### src/rtl/cpu_pkg.sv
// Shared types for cpu_core: opcodes, sequencer states and flag bit positions.
// No logic; zero latency, no handshake.
package cpu_pkg;

   typedef enum logic [3:0] {
      OP_NOP  = 4'd0,
      OP_ADD  = 4'd1,
      OP_SUB  = 4'd2,
      OP_OR   = 4'd3,
      OP_AND  = 4'd4,
      OP_NOT  = 4'd5,
      OP_XOR  = 4'd6,
      OP_LSL  = 4'd7,
      OP_LSR  = 4'd8,
      OP_MOV  = 4'd9,
      OP_CMP  = 4'd10,
      OP_LDR  = 4'd11,
      OP_STR  = 4'd12,
      OP_JMP  = 4'd13,
      OP_HALT = 4'd14,
      OP_RSVD = 4'd15
   } opcode_e;

   typedef enum logic [1:0] {
      ST_FETCH  = 2'd0,
      ST_EXEC   = 2'd1,
      ST_MEM    = 2'd2,
      ST_HALTED = 2'd3
   } state_e;

   localparam int FLAG_Z = 0;
   localparam int FLAG_G = 1;
   localparam int FLAG_L = 2;

endpackage

### src/rtl/cpu_alu.sv
// Combinational ALU for cpu_core: ADD..MOV results and unsigned CMP flags.
// Zero latency; no handshake or backpressure.
module cpu_alu
   import cpu_pkg::*;
#(
   parameter int DW = 16
) (
   input  logic [3:0]    op,
   input  logic [DW-1:0] a,
   input  logic [DW-1:0] b,
   output logic [DW-1:0] result,
   output logic [2:0]    flags_nxt,
   output logic          flags_we
);

   localparam logic [DW-1:0] DW_V = DW'(DW);

   always_comb begin
      result    = '0;
      flags_nxt = '0;
      flags_we  = 1'b0;
      case (opcode_e'(op))
         OP_ADD: result = a + b;
         OP_SUB: result = a - b;
         OP_OR:  result = a | b;
         OP_AND: result = a & b;
         OP_NOT: result = ~b;
         OP_XOR: result = a ^ b;
         OP_LSL: result = (b >= DW_V) ? '0 : (a << b);
         OP_LSR: result = (b >= DW_V) ? '0 : (a >> b);
         OP_MOV: result = b;
         OP_CMP: begin
            flags_we          = 1'b1;
            flags_nxt[FLAG_Z] = (a == b);
            flags_nxt[FLAG_G] = (a > b);
            flags_nxt[FLAG_L] = (a < b);
         end
         default: result = '0;
      endcase
   end

endmodule

### src/rtl/cpu_core.sv
// Multi-cycle 16-bit-instruction core: FETCH -> EXEC (-> MEM) with req/ack memory ports.
// 2 cycles per instruction, 3 for LDR/STR at zero wait; every ack wait cycle stalls one cycle.
module cpu_core
   import cpu_pkg::*;
#(
   parameter int DW       = 16,
   parameter int AW       = 8,
   parameter int RESET_PC = 0
) (
   input  logic          clk,
   input  logic          rst,
   output logic          imem_req,
   output logic [AW-1:0] imem_addr,
   input  logic [15:0]   imem_rdata,
   input  logic          imem_ack,
   output logic          dmem_req,
   output logic          dmem_we,
   output logic [AW-1:0] dmem_addr,
   output logic [DW-1:0] dmem_wdata,
   input  logic [DW-1:0] dmem_rdata,
   input  logic          dmem_ack,
   output logic          halted,
   output logic [DW-1:0] r6_out
);

   localparam logic [DW-1:0] RESET_PC_V = DW'(RESET_PC);

   state_e        state_q, state_d;
   logic [DW-1:0] regs_q [8];
   logic [DW-1:0] regs_d [8];
   logic [15:0]   ir_q, ir_d;
   logic [2:0]    flags_q, flags_d;
   logic          imem_req_q, imem_req_d;
   logic          dmem_req_q, dmem_req_d;
   logic          dmem_we_q, dmem_we_d;
   logic [AW-1:0] dmem_addr_q, dmem_addr_d;
   logic [DW-1:0] dmem_wdata_q, dmem_wdata_d;

   opcode_e       op;
   logic [2:0]    rd;
   logic [2:0]    rs;
   logic [DW-1:0] opa;
   logic [DW-1:0] opb;
   logic [DW-1:0] pc_inc;
   logic [DW-1:0] alu_res;
   logic [2:0]    alu_flags;
   logic          alu_flags_we;
   logic          alu_wr;
   logic          jmp_taken;

   assign op        = opcode_e'(ir_q[15:12]);
   assign rd        = ir_q[11:9];
   assign rs        = ir_q[7:5];
   assign opa       = regs_q[rd];
   assign opb       = ir_q[8] ? DW'(ir_q[7:0]) : regs_q[rs];
   assign pc_inc    = regs_q[7] + DW'(1);
   assign alu_wr    = (op >= OP_ADD) && (op <= OP_MOV);
   // rd doubles as the condition mask for JMP; zero means unconditional
   assign jmp_taken = (rd == 3'd0) || ((rd & flags_q) != 3'd0);

   cpu_alu #(.DW(DW)) u_alu (
      .op        (ir_q[15:12]),
      .a         (opa),
      .b         (opb),
      .result    (alu_res),
      .flags_nxt (alu_flags),
      .flags_we  (alu_flags_we)
   );

   always_comb begin
      state_d      = state_q;
      regs_d       = regs_q;
      ir_d         = ir_q;
      flags_d      = flags_q;
      dmem_we_d    = dmem_we_q;
      dmem_addr_d  = dmem_addr_q;
      dmem_wdata_d = dmem_wdata_q;
      case (state_q)
         ST_FETCH: begin
            if (imem_req_q && imem_ack) begin
               ir_d    = imem_rdata;
               state_d = ST_EXEC;
            end
         end
         ST_EXEC: begin
            state_d   = ST_FETCH;
            regs_d[7] = pc_inc;
            // a write to r7 lands after the +1 above, so it replaces it
            if (alu_wr) regs_d[rd] = alu_res;
            if (alu_flags_we) flags_d = alu_flags;
            case (op)
               OP_JMP: if (jmp_taken) regs_d[7] = opb;
               OP_LDR, OP_STR: begin
                  regs_d[7]    = regs_q[7];
                  state_d      = ST_MEM;
                  dmem_we_d    = (op == OP_STR);
                  dmem_addr_d  = opb[AW-1:0];
                  dmem_wdata_d = opa;
               end
               OP_HALT: begin
                  regs_d[7] = regs_q[7];
                  state_d   = ST_HALTED;
               end
               default: ;
            endcase
         end
         ST_MEM: begin
            if (dmem_req_q && dmem_ack) begin
               state_d   = ST_FETCH;
               dmem_we_d = 1'b0;
               regs_d[7] = pc_inc;
               if (op == OP_LDR) regs_d[rd] = dmem_rdata;
            end
         end
         default: ;
      endcase
      imem_req_d = (state_d == ST_FETCH);
      dmem_req_d = (state_d == ST_MEM);
   end

   always_ff @(posedge clk or posedge rst) begin
      if (rst) begin
         state_q <= ST_FETCH;
         for (int i = 0; i < 7; i++) regs_q[i] <= '0;
         regs_q[7]    <= RESET_PC_V;
         ir_q         <= '0;
         flags_q      <= '0;
         imem_req_q   <= 1'b0;
         dmem_req_q   <= 1'b0;
         dmem_we_q    <= 1'b0;
         dmem_addr_q  <= '0;
         dmem_wdata_q <= '0;
      end else begin
         state_q      <= state_d;
         regs_q       <= regs_d;
         ir_q         <= ir_d;
         flags_q      <= flags_d;
         imem_req_q   <= imem_req_d;
         dmem_req_q   <= dmem_req_d;
         dmem_we_q    <= dmem_we_d;
         dmem_addr_q  <= dmem_addr_d;
         dmem_wdata_q <= dmem_wdata_d;
      end
   end

   assign imem_req   = imem_req_q;
   assign imem_addr  = regs_q[7][AW-1:0];
   assign dmem_req   = dmem_req_q;
   assign dmem_we    = dmem_we_q;
   assign dmem_addr  = dmem_addr_q;
   assign dmem_wdata = dmem_wdata_q;
   assign halted     = (state_q == ST_HALTED);
   assign r6_out     = regs_q[6];

endmodule

### config.mk
export PLATFORM = asap7
export DESIGN_NAME = cpu_core
export DESIGN_NICKNAME = d
export VERILOG_FILES = /design/src/rtl/cpu_pkg.sv /design/src/rtl/cpu_alu.sv /design/src/rtl/cpu_core.sv
export SDC_FILE = /design/constraint.sdc
export NUM_CORES = 1
export LEC_CHECK = 0
export ABC_AREA = 1
export BUFFER_PORTS_ARGS = -buffer_cell BUFx2_ASAP7_75t_R
export CORE_MARGIN = 2
export CORE_UTILIZATION = 35
export CORNER = BC
export DETAILED_ROUTE_END_ITERATION = 7
export GPL_TIMING_DRIVEN = 0
export PLACE_DENSITY_LB_ADDON = 0.05
export REMOVE_ABC_BUFFERS = 1
export SLEW_MARGIN = 20
export SYNTH_ARGS = -nofsm -noshare
export SYNTH_HDL_FRONTEND = slang
export SYNTH_SLANG_ARGS = --single-unit
### constraint.sdc
# times in ps, capacitances in fF
create_clock -name clk -period 420 [get_ports clk]
set_input_delay 84 -clock clk [delete_from_list [all_inputs] [get_ports clk]]
set_output_delay 84 -clock clk [all_outputs]
set_load 1 [all_outputs]
-- Word level (Yosys, flattened, before mapping)
Cells that the tools add are included.
- eq/ne operators: 24
- bitwise logic cells: 7
- add/subtract/negate cells: 3
- order comparisons: 8
- multiplexer cells: 29
- reduce and logical (&&, ||, !) cells: 18
- shift-type cells: 2
- operators by type and width (operator ; number):
    128-bit 2-to-1 mux ; 3
    128-bit bitwise mux ; 2
    128-bit case mux with 2 select lines ; 1
    16-bit 2-to-1 mux ; 9
    16-bit case mux with 9 select lines ; 1
    16-bit binary-select mux with 3-bit select ; 2
    16-bit demux with 3-bit select ; 1
    16-bit case mux with 2 select lines ; 1
    4-bit equality test, second input constant ; 7
    16-bit by 1-bit adder with 16-bit output, second input constant ; 1
    16-bit adder ; 1
    16-bit bitwise AND ; 1
    16-bit equality test ; 1
    4-bit by 3-bit equality test with 1-bit output, second input constant ; 4
    16-bit by 5-bit >= comparator with 1-bit output, second input constant ; 1
    16-bit > comparator ; 1
    16-bit less-than comparator ; 1
    16-bit inverter ; 1
    16-bit OR ; 1
    16-bit by 16-bit << shifter with 16-bit output ; 1
    16-bit by 16-bit >> shifter with 16-bit output ; 1
    16-bit subtractor ; 1
    16-bit bitwise XOR ; 1
    4-bit by 2-bit equality test with 1-bit output, second input constant ; 2
    other kinds (28) ; 45
- register bits: 176
- output and inout port bits: 52
- input port bits: 36

-- Longest topological paths before layout
Gate-level depths: netlist of the first run.
- word-level depth: 13
- mapped depth: 26
- gate-level depth less buffers: 23

-- Hierarchy
Synthesis of the first run repeated with hierarchy kept, for this count alone.
- cell total of the unflattened synthesis: 2183
- area total of the unflattened synthesis: 260.253 um^2
- modules (own cells, without submodules) (module ; area each (um^2) ; times used ; cells an instance):
    cpu_core ; 190.386 ; 1 ; 1486
    cpu_alu ; 69.867 ; 1 ; 697

-- Worst setup path before layout of the first run
OpenSTA, ideal clock, no wires.
- kind: reg2reg
- from: reg ir_q[5]
- to: reg regs_q[105] (netlist name)
- buffers on the path: 5
- clock period less this slack: 461.5 ps
- arrival time: 446.1 ps
- cell stages (with the launch flop): 25
- library setup time: 15.5 ps
- path slack: -41.5 ps
- path through: DFFASRHQNx1 BUFx6f BUFx12f BUFx6f BUFx4f AO21x1 AO21x1 AO21x1 NAND2x1 INVx2 BUFx2 FAx1 INVx1 FAx1 INVx1 NAND2x1 NAND3x1 AOI21x1 OAI21x1 AOI21x1 NAND2x1 NAND3x1 AOI21x1 OR2x2 AOI22x1
- cells in the longest elaborated chain, start to end: 11
- elaborated cells on any way between the ends: 20
- classes of those cells: 2 x add/sub; 1 x order compare; 2 x shift; 10 x mux; 5 x bitwise
- ends and longest elaborated chain (what ; RTL line ; source):
    start, declared ; cpu_core.sv:31 ; logic [15:0] ir_q, ir_d;
    start signal, assigned ; cpu_core.sv:136 ; ir_q <= ir_d;
    3-bit inverter with 4-bit output (implied by the code) ; cpu_core.sv:55 ; assign opb = ir_q[8] ? DW'(ir_q[7:0]) : regs_q[rs];
    16-bit binary-select mux with 3-bit select ; cpu_core.sv:55 ;
    16-bit 2-to-1 mux (implied by the code) (2 in series) ; cpu_core.sv:55 ;
    16-bit 2-to-1 mux * ; cpu_core.sv:55 ;
    16-bit by 5-bit >= comparator with 1-bit output, or another cell as far along ; cpu_alu.sv:29, cpu_alu.sv:30 ;
    16-bit 2-to-1 mux (on tied branches) ; cpu_alu.sv:30, cpu_alu.sv:29 ;
    16-bit case mux with 9 select lines * ; cpu_alu.sv:22 ; case (opcode_e'(op))
    128-bit bitwise mux * ; cpu_core.sv:89 ; if (alu_wr) regs_d[rd] = alu_res;
    128-bit 2-to-1 mux * ; cpu_core.sv:89 ;
    128-bit case mux with 2 select lines * ; cpu_core.sv:78 ; case (state_q)
    end signal, assigned ; cpu_core.sv:135 ; regs_q <= regs_d;
    end, declared ; cpu_core.sv:29 ; logic [DW-1:0] regs_q [8];
Mark *: on every way between the ends. The rest lies on a longest branch, timed or not. The select of a mux whose other input is x is not followed.
A chain may end at the register's enable or synchronous reset.

-- Worst setup path after layout of the first run
Same ends and word-level chain as after synthesis.

==> qor.txt, run 1 <==
===============================================================================
Status                                                             finished with violations
Violated checks                                                    setup timing
Io pins                                                                      88
Number of hold-repair buffers added at the cts stage                          0
Die span in y                                                           31.8 µm
Final GP Congestion                                                       0.601
Final Hold Viols                                                              0
Complex-gate fraction of the synthesized area                             38.2%
Share of post-route cells with drive strength above 1                     27.7%
Root cell of the clock tree                                               BUFx8
Core ar.                                                                763 µm²
Longest individual stage delay on the worst path                          50 ps
Area of the mapped netlist                                              270 µm²
Final antenna diode count                                                     0
Total Negative Setup Slacks                                            -5048 ps
Max-cap check violation count                                                 0
Mapped Cells                                                               2271
Share of the synthesized area in the top cell type                        24.7%
Max transition margin                                                     31.4%
Cell type with the highest occurrence count on the critical path        BUFx12f
Clock tree sinks                                                            176
Largest net degree at the start of global routing                            52
Most frequent cells after synthesis                                NOR2x1, INVx1, AO21x1
Drt drc                                                                       0
Net count of the finished layout                                           2597
Filler-free cell count of the finished design                              2825
Setup skew after layout                                                 11.0 ps
Number of rows created at floorplan                                         102
Count of cell types in the netlist                                           43
Detail-routed net length per standard cell                              3.44 µm
Most used standard cell by instance count after synthesis                NOR2x1
Hold WS                                                                 24.7 ps
Worst-Skew Late Latency                                                   70 ps
Residual antenna-violating net count after detailed routing                   0
Final count of negative-setup-slack endpoints                               128
Starting Density                                                          35.4%
Crit-path max FO                                                              8
Xor/xnor share of the synthesized area                                    1.66%
TritonCTS clock tree                                                       done
Max-slew violation count                                                      0
Post-layout minimum cycle time                                           472 ps
Yosys warnings                                                                1
Routed WL                                                               9.71 mm
Setup WS pre-CTS                                                        -283 ps
CP required                                                              470 ps
Adder-Cell Fraction of Synth Area                                        0.378%
Grt ovf                                                                       0
Area delta synth->final                                                   15.1%
First-pass GRT wire length                                              13.5 mm
Kind of critical path                                              flop to flop
Detailed-route via count                                                  23000
Final cycle utilization of the critical path                               112%
Max Freq                                                               2120 MHz
Number of flip-flops and latches in the synthesized netlist                 176
Largest family of logic cells by synthesized area                  compound AO/OA/AOI/OAI gates
Overall die width                                                       31.8 µm
Dominant register cell in the synthesized netlist                   DFFASRHQNx1
CP Data Arrival Time                                                     522 ps
Maximum level of the CTS H-tree                                               4
Sequential share of the synthesized area                                  24.7%
Detail-routed via count per cell                                           8.14
All-Layer GR Usage                                                        11.4%
Iteration count of the initial detailed-routing pass                          4
Vias in the first global route                                            19800
Number of instances in the placed design                                   2666
Crit start category                                                        flop
Average cell area after synthesis                                     0.119 µm²
Die Outline Area                                                    0.00101 mm²
Longest Clk Path Bufs                                                         2
Detailed Place HPWL                                                     6.86 mm
Biggest area contributors in the synthesized netlist               DFFASRHQNx1, NOR2x1, AO21x1
Top cell type by total area after synthesis                         DFFASRHQNx1
Setup repair after global routing missed its margin                        true
Worst min-delay path class                                         input pin to flop
1st-iter DRT viols                                                          281
CTS clock-pin slew for the worst setup and hold paths                     18 ps
Synthesized-area fraction occupied by and/or/nand/nor cells               25.6%
Slowest stage cell on the critical path                             DFFASRHQNx1
Worst Slack Setup Final                                                -51.9 ps
Count of port buffers added during placement                                 87
Clock buffer count from CTS                                                  17
Worst Max-Slew Pin Slew                                                  220 ps
Async set or reset register ratio after synthesis                          100%
CP Capture Type                                                            flop
===============================================================================
==> placed cells by master, fill, tap and decap left out, types with 8 or more instances in the layout <==
cell type and n:
AND2x2 100, AND3x1 25, AO21x1 248, AO221x1 11, AOI211x1 12, AOI21x1 177
AOI22x1 116, BUFx12f 9, BUFx16f 22, BUFx2 87, BUFx3 81, BUFx6f 33
DFFASRHQNx1 176, INVx1 237, INVx2 16, INVx3 12, NAND2x1 165, NAND2x2 33
NAND3x1 25, NAND3x2 13, NOR2x1 280, NOR2x2 23, OA21x2 175, OAI21x1 155
OAI22x1 8, OR2x2 13, OR4x1 18, TIEHIx1 176, XOR2x2 25
==> metrics by stage <==
step	area (µm²)	utilization, %
4_1_cts	307	40.3
6_report	311	40.8
2_1_floorplan	265	-
3_5_place_dp	283	37.1
5_1_grt	311	40.8
3_3_place_gp	279	36.5
==> layout make-up <==
cell class	count	area, µm²
fillers	4038	452
multi-input cells	1681	182
flip-flops and latches	176	66.7
repair buffers	225	24.3
inverters	273	13.9
tie cells	176	7.70
well taps	256	7.46
clock buffers	17	5.31
clock inverters	15	3.03
repair inverters	6	0.671
==> path summary, 6_finish.rpt <==
kind | from | to | slack [ps] | cells after the start
max | ir_q[5] | regs_q[105] | -52 | 26
max reg2reg | ir_q[5] | regs_q[105] | -52 | 26
min | imem_rdata[3] | ir_q[3] | 25 | 2
min reg2reg | regs_q[108] | regs_q[108] | 40 | 1
max in group asynchronous | rst | regs_q[86] | 260 | 4
min in group asynchronous | rst | dmem_wdata[12] | 27 | 2
==> flip-flops by register name, summed over array words and instances, names as in the netlist <==
signal      cells
r6_out         16
regs_q        104
dmem_wdata     16
dmem_addr       8
ir_q           16
state_q         2
dmem_req        1
imem_req        1
flags_q         3
dmem_we         1
imem_addr       8
==> repair_timing <==
action                                  in CTS  in global routing
endpoints found under the setup margin     131                131
setup buffers                               90                 25
pin swaps                                   76                 60
gates cloned                                10                  1
hold endpoints to repair                     0                  0
gates resized for setup                    129                 25
==> per-layer routing <==
layer / vias to the layer above / global-route usage, % / routed length (µm)
M7: - / 0 / 0
M6: 0 / 0 / 5
M5: 4 / 2.22 / 247
M4: 168 / 2.42 / 696
M3: 1322 / 24.7 / 5020
M2: 13500 / 25.5 / 3740
M1: 8020 / - / -
==> logic make-up (layout without fill, tap and decap cells) <==
kind of cell	after synthesis	in the layout
adders and majority gates	5	5
buffers and inverters	417	536
AOI/OAI and AO/OA	926	926
xor gates and xnor gates	28	28
and+or+nand+nor	718	722
DFF	176	176
other	1	176
==> critical path, delay by kind of cell (launching register included) <==
kind | cells | cell delay [ps]
adders and majority gates | 2 | 34
AOI/OAI and AO/OA | 8 | 118
DFF | 1 | 50
and+or+nand+nor | 6 | 85
buffers and inverters | 10 | 143
Power of run 1 is not shown: default switching activity piles up to over one toggle a cycle in this logic, so the estimate is an artifact.
==> run 2: changes to the inputs <==
--- a/config.mk
+++ b/config.mk
@@ -10,6 +10,7 @@
 export CORE_MARGIN = 2
 export CORE_UTILIZATION = 35
 export CORNER = BC
+export CTS_BUF_LIST = BUFx4_ASAP7_75t_R
 export DETAILED_ROUTE_END_ITERATION = 7
 export GPL_TIMING_DRIVEN = 0
 export PLACE_DENSITY_LB_ADDON = 0.05
==> qor.txt, run 2 (synthesized netlist as in run 1, its figures left out) <==
==========================================================================
Register-to-register setup slack                                    -47 ps   was -52 ps
Flip-flop count of the largest register after layout                   104   unchanged
Post-layout minimum cycle time                                      467 ps   was 472 ps
Most flops, register                                                regs_q   unchanged
Most common cell after layout, fill and taps aside                  NOR2x1   unchanged
Capture instance of the worst register-to-register path         regs_q[55]   was regs_q[105]
Residual antenna-violating net count after detailed routing              0   unchanged
Clock buffer count from CTS                                             17   unchanged
M4 wirelength from detailed routing                                 730 µm   was 696 µm
Drt drc                                                                  0   unchanged
Io pins                                                                 88   unchanged
Commonest cells after routing, fill and taps aside            NOR2x1, AO21x1, INVx1, AOI21x1   unchanged
Worst-Skew Late Latency                                              69 ps   was 70 ps
Number of hold-repair buffers added at the cts stage                     0   unchanged
Worst min-delay path class                                    input pin to async pin   was input pin to flop
Largest net degree at the start of global routing                       52   unchanged
Grt ovf                                                                  0   unchanged
TritonCTS clock tree                                                  done   unchanged
Setup repair after global routing missed its margin                   true   unchanged
Hold WS                                                            21.6 ps   was 24.7 ps
Worst Max-Slew Pin Slew                                             215 ps   was 220 ps
Final Hold Viols                                                         0   unchanged
Vias in the first global route                                       20100   was 19800
Max transition margin                                                32.9%   was 31.4%
Setup skew after layout                                            8.62 ps   was 11.0 ps
Longest Clk Path Bufs                                                    2   unchanged
Crit start category                                                   flop   unchanged
Count of fill cells added during filler insertion                     4083   was 4038
Starting Density                                                     35.4%   unchanged
Detail-routed via count per cell                                      8.11   was 8.14
Final count of negative-setup-slack endpoints                          128   unchanged
Final cycle utilization of the critical path                          111%   was 112%
CP Data Arrival Time                                                518 ps   was 522 ps
Crit-path max FO                                                         7   was 8
Root cell of the clock tree                                          BUFx4   was BUFx8
Max-cap check violation count                                            0   unchanged
All-Layer GR Usage                                                   11.5%   was 11.4%
Final GP Congestion                                                  0.601   unchanged
1st-iter DRT viols                                                     437   was 281
Detailed Place HPWL                                                6.86 mm   unchanged
Share of post-route cells with drive strength above 1                29.3%   was 27.7%
CP required                                                         470 ps   about the same
Die span in y                                                      31.8 µm   unchanged
Violated checks                                               setup timing   unchanged
Overall die width                                                  31.8 µm   unchanged
Final antenna diode count                                                0   unchanged
M3 wire length                                                     5.12 mm   was 5.02 mm
Iteration count of the initial detailed-routing pass                     4   unchanged
Net count of the finished layout                                      2638   was 2597
Detail-routed net length per standard cell                         3.44 µm   about the same
Area delta synth->final                                              16.1%   was 15.1%
Die Outline Area                                               0.00101 mm²   unchanged
Highest Signal Layer                                                    M6   unchanged
Reg-to-reg startpoint                                              ir_q[5]   unchanged
CTS clock-pin slew for the worst setup and hold paths                29 ps   was 18 ps
Worst r2r path cells                                                    26   unchanged
Core ar.                                                           763 µm²   unchanged
Maximum level of the CTS H-tree                                          4   unchanged
Detailed-route via count                                             23300   was 23000
M2 Wirelength                                                      3.77 mm   was 3.74 mm
Clock tree sinks                                                       176   unchanged
Worst Slack Setup Final                                           -47.4 ps   was -51.9 ps
First-pass GRT wire length                                         13.7 mm   was 13.5 mm
Max-slew violation count                                                 0   unchanged
Count of port buffers added during placement                            87   unchanged
Routed WL                                                          9.86 mm   was 9.71 mm
Status                                                        finished with violations   unchanged
Number of rows created at floorplan                                    102   unchanged
Kind of critical path                                         flop to flop   unchanged
Max Freq                                                          2140 MHz   was 2120 MHz
CP Capture Type                                                       flop   unchanged
==========================================================================
## run 2: cell types whose count changed in the layout (fill, tap and decap cells not counted), moves of 4 or more
cell,change
AND2x2,-4
AND2x4,+4
BUFx16f,-16
BUFx3,+28
BUFx4,+18
BUFx6f,+7
NAND3x1,-6
NAND3x2,+6
NOR2x1,-4
NOR2x2,+4
## run 2: critical path: stages, from the launching register on
cell	delay, ps
DFFASRHQNx1	47
BUFx3	19
BUFx12f	13
BUFx12f	12
BUFx12f	12
BUFx12f	13
AO21x1	16
AO21x1	17
AO21x1	19
NAND2x2	16
BUFx16f	20
CKINVDCx16	6
FAx1	18
INVx1	16
FAx1	18
INVx1	13
NAND2x1	16
NAND3x1	11
AOI21x1	19
BUFx3	19
NOR2x1	8
NOR2x1	7
AO221x1	20
NOR2x1	16
INVx3	19
NAND2x1	10
AOI22x1	12
## run 2: final cells by class
type                            instances  area [µm²]  area share [%]
Clock buffer                           17        1.74           0.553
Clock inverter                         15        3.03           0.966
Inverter                              273        14.1            4.51
Multi-Input combinational cell       1681         183            58.4
Sequential cell                       176        66.7            21.3
Tap cell                              256        7.46            2.38
Tie cell                              176        7.70            2.45
Timing Repair Buffer                  266        28.8            9.17
Timing Repair inverter                  6       0.904           0.288
## run 2: per-layer routing
metal	vias to the layer above	track usage, %
M6	0	0
M7	-	0
M3	1376	25.1
M1	8096	-
M5	2	2.06
M2	13600	25.7
M4	149	2.46
## run 2: how the worst max path moves through the flow
stage                     startpoint     endpoint  slack (ps)  depth (start not counted)
after floorplan              ir_q[5]  regs_q[105]        -478                         20
after global placement       ir_q[5]  regs_q[107]        -715                         19
after detailed placement     ir_q[5]  regs_q[103]        -283                         18
after CTS                    ir_q[9]   regs_q[39]         -40                         26
after global routing         ir_q[5]   regs_q[39]         -61                         26
final                        ir_q[5]   regs_q[55]         -47                         26
## run 2: repair_timing
| item | 4_1_cts | 5_1_grt |
|---|---|---|
| cloned | 15 | 1 |
| setup buffers | 120 | 33 |
| gates resized for setup | 188 | 18 |
| setup endpoints to repair | 131 | 130 |
| pin swaps | 143 | 64 |
## run 2: through the flow
step	setup WS [ps]	util [%]	cell area [µm²]	instances	setup TNS, ps
2_1_floorplan	-478	-	265	2302	-58085
6_report	-47.4	41.1	314	2866	-4354
3_5_place_dp	-283	37.1	283	2666	-32631
5_1_grt	-61.5	41.1	314	2866	-5859
4_1_cts	-40.4	40.6	310	2833	-2975
3_3_place_gp	-715	36.5	279	2645	-117866
Power of run 2 is left out for the same reason.
